--- src/rtl/serial_subtractor_if.sv ---
// Start/busy/done handshake bundle for serial_subtractor.
// The ovf signal exists only when SERIAL_SUB_OVF_EN is defined.
interface serial_subtractor_if #(
    parameter int WIDTH = 8
);
    logic             start;
    logic [WIDTH-1:0] a;
    logic [WIDTH-1:0] b;
    logic             busy;
    logic             done;
    logic [WIDTH-1:0] diff;
    logic             borrow;
`ifdef SERIAL_SUB_OVF_EN
    logic             ovf;
`endif

    modport master (
        output start, a, b,
`ifdef SERIAL_SUB_OVF_EN
        input  ovf,
`endif
        input  busy, done, diff, borrow
    );

    modport slave (
        input  start, a, b,
`ifdef SERIAL_SUB_OVF_EN
        output ovf,
`endif
        output busy, done, diff, borrow
    );
endinterface

--- src/rtl/serial_subtractor.sv ---
// Bit-serial a - b, LSB first, one full-subtractor cell plus a borrow flop.
// Define SERIAL_SUB_OVF_EN to add the signed-overflow output ovf.
module serial_subtractor #(
    parameter int WIDTH = 8
) (
    input  logic                 clk,
    input  logic                 rst,
    serial_subtractor_if.slave   sub_if
);
    localparam int CW = $clog2(WIDTH);

    typedef enum logic {IDLE, RUN} state_t;

    state_t           state_q, state_d;
    logic [WIDTH-1:0] sa_q, sb_q, part_q, diff_q;
    logic [CW-1:0]    cnt_q;
    logic             br_q, borrow_q, done_q;

    logic             ai, bi, d, brNext, lastBit;
    logic [WIDTH-1:0] partNext;

    assign ai       = sa_q[0];
    assign bi       = sb_q[0];
    assign d        = ai ^ bi ^ br_q;
    assign brNext   = (~ai & bi) | (~(ai ^ bi) & br_q);
    assign partNext = {d, part_q[WIDTH-1:1]};
    assign lastBit  = (cnt_q == CW'(WIDTH - 1));

`ifdef SERIAL_SUB_OVF_EN
    logic aSign_q, bSign_q, ovf_q, ovfNext;

    // The final d is the result's sign bit, so overflow is decided on the done edge.
    assign ovfNext = (aSign_q != bSign_q) && (d != aSign_q);
`endif

    always_ff @(posedge clk or posedge rst) begin
        if (rst) state_q <= IDLE;
        else     state_q <= state_d;
    end

    always_comb begin
        state_d = state_q;
        case (state_q)
            IDLE:    if (sub_if.start) state_d = RUN;
            RUN:     if (lastBit)      state_d = IDLE;
            default: state_d = IDLE;
        endcase
    end

    always_comb begin
        sub_if.busy = (state_q == RUN);
    end

    always_ff @(posedge clk or posedge rst) begin
        if (rst) begin
            sa_q     <= '0;
            sb_q     <= '0;
            part_q   <= '0;
            diff_q   <= '0;
            cnt_q    <= '0;
            br_q     <= 1'b0;
            borrow_q <= 1'b0;
            done_q   <= 1'b0;
`ifdef SERIAL_SUB_OVF_EN
            aSign_q  <= 1'b0;
            bSign_q  <= 1'b0;
            ovf_q    <= 1'b0;
`endif
        end else begin
            done_q <= 1'b0;
            if (state_q == IDLE) begin
                if (sub_if.start) begin
                    sa_q   <= sub_if.a;
                    sb_q   <= sub_if.b;
                    part_q <= '0;
                    cnt_q  <= '0;
                    br_q   <= 1'b0;
`ifdef SERIAL_SUB_OVF_EN
                    aSign_q <= sub_if.a[WIDTH-1];
                    bSign_q <= sub_if.b[WIDTH-1];
`endif
                end
            end else begin
                sa_q   <= sa_q >> 1;
                sb_q   <= sb_q >> 1;
                part_q <= partNext;
                br_q   <= brNext;
                cnt_q  <= cnt_q + CW'(1);
                // Visible results move only here so they hold steady through RUN.
                if (lastBit) begin
                    diff_q   <= partNext;
                    borrow_q <= brNext;
                    done_q   <= 1'b1;
`ifdef SERIAL_SUB_OVF_EN
                    ovf_q    <= ovfNext;
`endif
                end
            end
        end
    end

    assign sub_if.done   = done_q;
    assign sub_if.diff   = diff_q;
    assign sub_if.borrow = borrow_q;
`ifdef SERIAL_SUB_OVF_EN
    assign sub_if.ovf    = ovf_q;
`endif
endmodule

--- src/flat_wrapper.sv ---
// flat-port wrapper written by rule: the top's interface ports become plain ports
module serial_subtractor_flat 
#(
    parameter int WIDTH = 8
)
  (clk, rst, sub_if_start, sub_if_a, sub_if_b, sub_if_busy, sub_if_done, sub_if_diff, sub_if_borrow);
  serial_subtractor_if #(.WIDTH(WIDTH)) sub_if_i ();
  input  logic clk;
  input  logic rst;
  input wire logic [$bits(sub_if_i.start)-1:0] sub_if_start;
  input wire logic [$bits(sub_if_i.a)-1:0] sub_if_a;
  input wire logic [$bits(sub_if_i.b)-1:0] sub_if_b;
  output wire logic [$bits(sub_if_i.busy)-1:0] sub_if_busy;
  output wire logic [$bits(sub_if_i.done)-1:0] sub_if_done;
  output wire logic [$bits(sub_if_i.diff)-1:0] sub_if_diff;
  output wire logic [$bits(sub_if_i.borrow)-1:0] sub_if_borrow;
  assign sub_if_i.start = sub_if_start;
  assign sub_if_i.a = sub_if_a;
  assign sub_if_i.b = sub_if_b;
  assign sub_if_busy = sub_if_i.busy;
  assign sub_if_done = sub_if_i.done;
  assign sub_if_diff = sub_if_i.diff;
  assign sub_if_borrow = sub_if_i.borrow;
  serial_subtractor #(.WIDTH(WIDTH)) u_core (.clk(clk), .rst(rst), .sub_if(sub_if_i));
endmodule
--- config.mk ---
export PLATFORM = ihp-sg13g2
export DESIGN_NAME = serial_subtractor_flat
export DESIGN_NICKNAME = d
export VERILOG_FILES = /design/src/rtl/serial_subtractor_if.sv /design/src/rtl/serial_subtractor.sv /design/src/flat_wrapper.sv
export SDC_FILE = /design/constraint.sdc
export NUM_CORES = 1
export LEC_CHECK = 0
export BUFFER_PORTS_ARGS = -buffer_cell sg13g2_buf_2
export CORE_AREA = 25 25 114 117
export CTS_CLUSTER_SIZE = 7
export DETAILED_ROUTE_END_ITERATION = 6
export DIE_AREA = 0 0 139 142
export PLACE_DENSITY_LB_ADDON = 0.3
export SYNTH_ARGS = -nofsm -noshare
export SYNTH_HDL_FRONTEND = slang
export SYNTH_SLANG_ARGS = --single-unit
--- constraint.sdc ---
create_clock -name clk -period 1.4 [get_ports clk]
set_input_delay 0.14 -clock clk [delete_from_list [all_inputs] [get_ports clk]]
set_output_delay 0.14 -clock clk [all_outputs]
set_load 0.01 [all_outputs]
==> results of run 1 <==
[flip-flops by register name, summed over array words and instances, names as in the netlist]
register / cells
u_core.sub_if.busy: 1
u_core.sub_if.done: 1
u_core.sub_if.borrow: 1
u_core.sub_if.diff: 8
u_core.sb_q: 8
u_core.cnt_q: 3
u_core.sa_q: 8
u_core.part_q: 7
u_core.br_q: 1
[cell usage after synthesis, drive strengths merged]
master | count | area share (%)
xnor2 | 2 | 0.96
a21oi | 17 | 5.1
a21o | 2 | 0.84
o21ai | 24 | 7.2
nand2b | 8 | 2.4
nor2 | 3 | 0.72
nand4 | 2 | 0.72
mux2 | 10 | 6.0
and2 | 1 | 0.30
nor2b | 16 | 4.8
inv | 3 | 0.72
buf | 10 | 3.2
nand2 | 25 | 6.0
dfrbpq | 38 | 61
[area by class of cell]
cell class              count  area share [%]
inverters                   3           0.622
repair buffers             49            11.9
clock inverters             2           0.311
multi-input cells         110            30.3
clock buffers               9            3.73
flip-flops and latches     38            53.2
[power by group]
| part | switching [uW] | internal (uW) |
|---|---|---|
| clock | 232 | 239 |
| combinational | 383 | 431 |
| sequential | 169 | 2090 |
[metal layers]
metal	routed length, um	track usage (%)	vias up
Metal4	2	0	0
Metal5	0	0	-
Metal1	-	-	670
Metal3	2210	6.05	2
Metal2	2650	8.45	518
[per-stage QoR]
step	cells	utilization (%)	hold slack, ns
global route	211	45.6	0.0808
detailed placement	200	43.7	0.273
floorplan	161	-	0.248
CTS	211	45.6	0.0878
finish	211	45.6	0.0987
global placement	200	43.7	0.267
[worst paths after layout]
kind,from,endpoint,depth (start not counted)
setup / recovery,u_core.sub_if.busy,u_core.sb_q[4],5
hold / removal,sub_if_a[7],u_core.sa_q[7],3
setup reg to reg,u_core.sub_if.busy,u_core.sb_q[4],5
hold reg to reg,u_core.sa_q[2],u_core.sa_q[1],2
max in group asynchronous,rst,u_core.sub_if.done,4
min in group asynchronous,rst,u_core.sb_q[2],2
[cell families after synthesis]
| kind of cell | synth area share [%] |
|---|---|
| mux | 5.97 |
| simple gates | 14.9 |
| xor+xnor | 0.955 |
| compound gates | 13.1 |
| buf+inv | 3.88 |
| flops | 61.3 |
[critical path: stages (launching register included)]
cell and delay [ns]:
dfrbpq_1 0.24, buf_1 0.18, buf_1 0.18, buf_1 0.19, nand2_1 0.09, o21ai_1 0.04
==> out/qor.yml, run 1 <==
placementRows: 23
via_count: 1190
vias_per_cell: 5.64
yosysUniqueCellTypes: 17
fin_crit_ns: 1.04
drive_above_1_share_pct: 19.0
clk_pin_slew_worst_paths_ns: 0.04
fmax_mhz: 964
post_cts_resized: 0
grt_max_degree: 9
htree_levels: 3
dr.pass1.iters: 4
p_leak_uw: 0.274
drv_fanout: 0
tns_ns: 0
finalHoldViolations: 0
final_common_cell: "dfrbpq_1"
ys_seq_area_share_pct: 61.3
reg2reg_setup_slack_ns: 0.36
dr.first_iter.drc_count: 93
clkSinkCount: 38
multi_input_area_mm2: 0.00106
antenna_found_initial: 0
syn_area_per_cell_um2: 18.9
initial_core_util_pct: 39.6
max_slew_margin_pct: 90.8
crit_path_end_kind: "register"
fillCellCount: 476
wl_um: 4860
syn-num-nets: 180
worst_pin_slew_ns: 0.232
die-area_mm2: 0.0197
core_area_mm2: 0.00768
gp_congestion: 0.490
critical_path_required_ns: 1.49
synthesis.area_mm2: 0.00304
n_tap_cell: 0
hp-class: "in -> reg"
final_cell_mix: "dfrbpq_1 (38), buf_2 (29), nand2_1 (25)"
critical_path_class: "reg -> reg"
period_share_pct: 74.1
start_kind: "register"
cts_tree: "built"
peakVddDrop_v: 0.00527
overflow: 0
dpl_cell_area_mm2: 0.00336
hpwlAfterDp_um: 3810
grt_pass1_vias: 1282
grt_pass1_wl_um: 7700
cts_buffers: 9
place_ws_ns: 0.367
arrival_ns: 1.13
syn_to_final_growth_pct: 15.2
nets: 230
setup_viol: 0
clockRootBuffer: "buf_4"
io_buffers: 29
fin_worst_skew_ns: 0.00512
worst_slack_ns: 0.362
io_pins: 30
register_area_mm2: 0.00186
clk_latency_ns: 0.22
ys_ff_latch: 38
cts_buffer_depth: 2
fp.dieW_um: 139
cts_setup_buffers: 0
maxCapViolCount: 0
drc: 0
drv_slew: 0
final_area_mm2: 0.00350
status: "finished clean"
crit_fanout: 8
holdBufCountCts: 0
yosysWarnings: 1
antenna_left: 0
die_y_um: 142
grt_usage_pct: 3.56
rsz0062_at_grt: "no"
p_per_area_mw_per_mm2: 1010
finalPower_uw: 3550
antennaDiodeCount: 0
synthCells: 161
wl_per_cell_um: 23.1
No activity file was read; power rests on OpenSTA's default activity.
==> inputs of run 2 (changes only) <==
==> constraint.sdc (replaced) <==
create_clock -name clk -period 1 [get_ports clk]
set_input_delay 0.1 -clock clk [delete_from_list [all_inputs] [get_ports clk]]
set_output_delay 0.1 -clock clk [all_outputs]
set_load 0.01 [all_outputs]
==> out/qor.yml, run 2 (synthesis gave the netlist of run 1 again) <==
fmax_mhz: 1090
worstHoldStart: "sub_if_a[7]"
wl_um: 5430  # +12%
final_cell_mix: "dfrbpq_1 (38), buf_2 (31), nand2_1 (25)"
whs_path_depth: 3  # unchanged
reg2reg_setup_slack_ns: 0.16  # -0.20 ns
core_area_mm2: 0.00768  # unchanged
dr.first_iter.drc_count: 54  # -42%
grt_pass1_wl_um: 8440  # +9.5%
hpwlAfterDp_um: 4140  # +8.8%
clk_latency_ns: 0.22  # about the same
drv_fanout: 0  # unchanged
fin_worst_skew_ns: 0.00325  # -0.00187 ns
comb_power_share_pct: 23.5  # +0.5 points
rsz0062_at_grt: "no"
cts_setup_buffers: 0  # unchanged
nets: 232  # +0.87%
multi_input_area_mm2: 0.00106  # unchanged
io_buffers: 29  # unchanged
antenna_left: 0  # unchanged
htree_levels: 3  # unchanged
max_slew_margin_pct: 90.7  # about the same
arrival_ns: 0.82  # -0.31 ns
hp-class: "in -> reg"
post_cts_resized: 0  # unchanged
cts_tree: "built"
r2r_end: "u_core.sub_if.borrow"
grt_usage_pct: 3.92  # +0.36 points
holdWs_ns: 0.0577  # -0.0411 ns
drc: 0  # unchanged
r2r-start: "u_core.cnt_q[0]"
rr_worst_depth: 4  # -1
p_int_uw: 3880  # +41%
io_pins: 30  # unchanged
worst_pin_slew_ns: 0.232  # +0.000434 ns
hold_end: "u_core.sa_q[7]"
status: "finished clean"
switching_share_pct: 22.7  # +0.57 points
overflow: 0  # unchanged
start_kind: "register"
drv_slew: 0  # unchanged
cts_buffers: 9  # unchanged
clockRootBuffer: "buf_4"
wl_metal2_um: 3080  # +16%
setup.worst_path.start: "u_core.sub_if.busy"
p_seq_share_pct: 63.1  # -0.6 points
p_leak_uw: 0.275  # +0.32%
setup_viol: 0  # unchanged
die-area_mm2: 0.0197  # unchanged
n_tap_cell: 0  # unchanged
crit_fanout: 7  # -1
p_per_area_mw_per_mm2: 1420  # +40%
maxCapViolCount: 0  # unchanged
wl_metal3_um: 2310  # +4.4%
critical_path_required_ns: 0.90  # -0.59 ns
grt_pass1_vias: 1301  # +1.5%
grt_max_degree: 9  # unchanged
dr_wl_metal4_um: 38  # +1800%
initial_core_util_pct: 39.6  # unchanged
peakVddDrop_v: 0.00678  # +29%
syn_to_final_growth_pct: 16.6
via_count: 1254  # +5.4%
register_area_mm2: 0.00186  # unchanged
final_common_cell: "dfrbpq_1"
clk_pin_slew_worst_paths_ns: 0.04  # about the same
clkSinkCount: 38  # unchanged
period_share_pct: 92.0
holdBufCountCts: 0  # unchanged
clockPowerShare_pct: 13.4  # about the same
vias_per_cell: 5.89  # +4.4%
wl_per_cell_um: 25.5  # +10%
p_switching_uw: 1140  # +45%
placementRows: 23  # unchanged
fin_crit_ns: 0.920
gp_congestion: 0.495  # +1.1%
finalHoldViolations: 0  # unchanged
critical_path_class: "reg -> out"
dr.pass1.iters: 4  # unchanged
antenna_found_initial: 0  # unchanged
fp.dieW_um: 139  # unchanged
tns_ns: 0  # unchanged
drive_above_1_share_pct: 20.2  # +1.2 points
antennaDiodeCount: 0  # unchanged
crit_path_end_kind: "output pin"
cts_buffer_depth: 2  # unchanged
die_y_um: 142  # unchanged
fillCellCount: 462  # -2.9%
-- run 2: how the worst max path moves through the flow --
stage	end	slack (ns)
global route	sub_if_busy	0.004
global placement	u_core.sub_if.borrow	0.20
detailed placement	u_core.sub_if.borrow	0.19
CTS	sub_if_busy	0.06
finish	sub_if_busy	0.08
floorplan	u_core.br_q	0.03
-- run 2: area by class of cell --
class | count | area share, %
inverter | 3 | 0.614
timing repair buffer | 51 | 13.0
clock inverter | 2 | 0.307
clock buffer | 9 | 3.69
multi-input combinational | 110 | 29.9
sequential | 38 | 52.5
-- run 2: power by group through the flow --
stage | sequential, uW | clock (uW) | combinational (uW)
6_report | 3170 | 671 | 1180
5_1_grt | 3220 | 749 | 1330
4_1_cts | 3170 | 693 | 1200
3_5_place_dp | 3200 | 0 | 1190
3_3_place_gp | 3170 | 0 | 1150
2_1_floorplan | 3170 | 0 | 797
-- run 2: worst max-delay path, stage by stage, from the launching register on --
cell      delay [ns]
dfrbpq_1        0.19
buf_1           0.15
buf_1           0.15
buf_2           0.11
-- run 2: per-layer routing --
metal,vias up,global-route usage [%],part of all wire (%)
Metal2,571,10.3,57
Metal1,675,-,-
Metal5,-,0,0
Metal3,8,5.91,43
Metal4,0,0,0.70
-- run 2: stage by stage --
step           setup slack, ns  utilization, %  std cells  instance area (um2)  total power, uW
6_report                0.0796            46.1        213                 3540             5020
5_1_grt                0.00450            46.1        213                 3540             5300
4_1_cts                 0.0620            46.1        213                 3540             5070
3_5_place_dp             0.185            44.3        202                 3400             4390
3_3_place_gp             0.199            44.3        202                 3400             4320
2_1_floorplan           0.0313               -        161                 3040             3960
==> inputs of run 3 (changes only) <==
--- a/config.mk
+++ b/config.mk
@@ -7,6 +7,7 @@
 export LEC_CHECK = 0
 export BUFFER_PORTS_ARGS = -buffer_cell sg13g2_buf_2
 export CORE_AREA = 25 25 114 117
+export CTS_BUF_LIST = sg13g2_buf_8
 export CTS_CLUSTER_SIZE = 7
 export DETAILED_ROUTE_END_ITERATION = 6
 export DIE_AREA = 0 0 139 142
==> out/qor.yml, run 3 (synthesis gave the netlist of run 1 again) <==
fmax_mhz: 1170  # +7.5%
clockRootBuffer: "buf_8"
finalHoldViolations: 0  # unchanged
via_count: 1246  # -0.64%
p_leak_uw: 0.273  # -0.85%
period_share_pct: 85.6  # -6.4 points
htree_levels: 3  # unchanged
hpwlAfterDp_um: 4140  # unchanged
status: "finished clean"
n_tap_cell: 0  # unchanged
place_ws_ns: 0.185  # unchanged
antenna_left: 0  # unchanged
setup_viol: 0  # unchanged
p_per_area_mw_per_mm2: 1490  # +5.3%
wl_per_cell_um: 25.1  # -1.4%
max_slew_margin_pct: 90.9  # +0.18 points
critical_path_required_ns: 0.90  # about the same
fp.dieW_um: 139  # unchanged
final_common_cell: "dfrbpq_1"
worst_slack_ns: 0.144  # +0.0645 ns
die-area_mm2: 0.0197  # unchanged
antennaDiodeCount: 0  # unchanged
tns_ns: 0  # unchanged
rsz0062_at_grt: "no"
gp_congestion: 0.495  # unchanged
clk_pin_slew_worst_paths_ns: 0.03  # about the same
clkSinkCount: 38  # unchanged
nets: 232  # unchanged
vias_per_cell: 5.85  # -0.64%
fin_worst_skew_ns: 0.00254  # -0.000712 ns
antenna_found_initial: 0  # unchanged
grt_max_degree: 9  # unchanged
dr.first_iter.drc_count: 71  # +31%
fin_crit_ns: 0.856  # -0.0645 ns
post_cts_resized: 0  # unchanged
crit_path_end_kind: "output pin"
grt_usage_pct: 3.91  # -0.010 points
start_kind: "register"
io_pins: 30  # unchanged
peakVddDrop_v: 0.00841  # +24%
grt_pass1_vias: 1301  # unchanged
critical_path_class: "reg -> out"
drc: 0  # unchanged
maxCapViolCount: 0  # unchanged
hp-class: "in -> reg"
die_y_um: 142  # unchanged
cts_setup_buffers: 0  # unchanged
clk_latency_ns: 0.17  # -0.05 ns
placementRows: 23  # unchanged
arrival_ns: 0.76  # -0.06 ns
grt_pass1_wl_um: 8420  # -0.26%
initial_core_util_pct: 39.6  # unchanged
cts_buffers: 9  # unchanged
drive_above_1_share_pct: 20.2  # unchanged
drv_fanout: 0  # unchanged
final_cell_mix: "dfrbpq_1 (38), buf_2 (31), nand2_1 (25)"
worst_pin_slew_ns: 0.228  # -0.00458 ns
io_buffers: 29  # unchanged
cts_tree: "built"
cts_buffer_depth: 2  # unchanged
overflow: 0  # unchanged
holdBufCountCts: 0  # unchanged
crit_fanout: 7  # unchanged
dr.pass1.iters: 3  # -1
syn_to_final_growth_pct: 19.3
core_area_mm2: 0.00768  # unchanged
wl_um: 5350  # -1.4%
drv_slew: 0  # unchanged
-- run 3: final timing paths --
kind / startpoint / end / slack [ns] / depth (start not counted)
max: u_core.sub_if.busy / sub_if_busy / 0.14 / 3
min: sub_if_a[7] / u_core.sa_q[7] / 0.11 / 3
max reg2reg: u_core.cnt_q[0] / u_core.sub_if.borrow / 0.17 / 4
min reg2reg: u_core.sa_q[2] / u_core.sa_q[1] / 0.28 / 2
max in group asynchronous: rst / u_core.cnt_q[1] / 0.39 / 3
min in group asynchronous: rst / u_core.sb_q[6] / 0.32 / 2
-- run 3: where the power goes --
part,internal (uW),switching [uW]
logic,620,562
registers,2930,240
clock network,665,387
total,4220,1190
-- run 3: stage by stage --
step / hold WS, ns / instance area (um2) / power (uW) / utilization (%) / instances
floorplan: 0.208 / 3040 / 3960 / - / 161
global placement: 0.267 / 3400 / 4320 / 44.3 / 202
detailed placement: 0.275 / 3400 / 4390 / 44.3 / 202
CTS: 0.107 / 3630 / 5460 / 47.2 / 213
global route: 0.105 / 3630 / 5690 / 47.2 / 213
finish: 0.113 / 3630 / 5410 / 47.2 / 213
-- run 3: layer usage --
layer	global-route usage, %	wire length [um]
Metal3	5.96	2270
Metal2	10.2	3070
Metal5	0	0
Metal4	0	13
-- run 3: worst max-delay path, stage by stage (launching register included) --
cell      delay (ns)
dfrbpq_1        0.19
buf_1           0.15
buf_1           0.14
buf_2           0.11
-- run 3: final cells by class --
type	instances	area, um2
flip-flops and latches	38	1860
clock buffers	9	212
repair buffers	51	459
fillers	457	4050
inverters	3	21.8
clock inverters	2	10.9
multi-input cells	110	1060
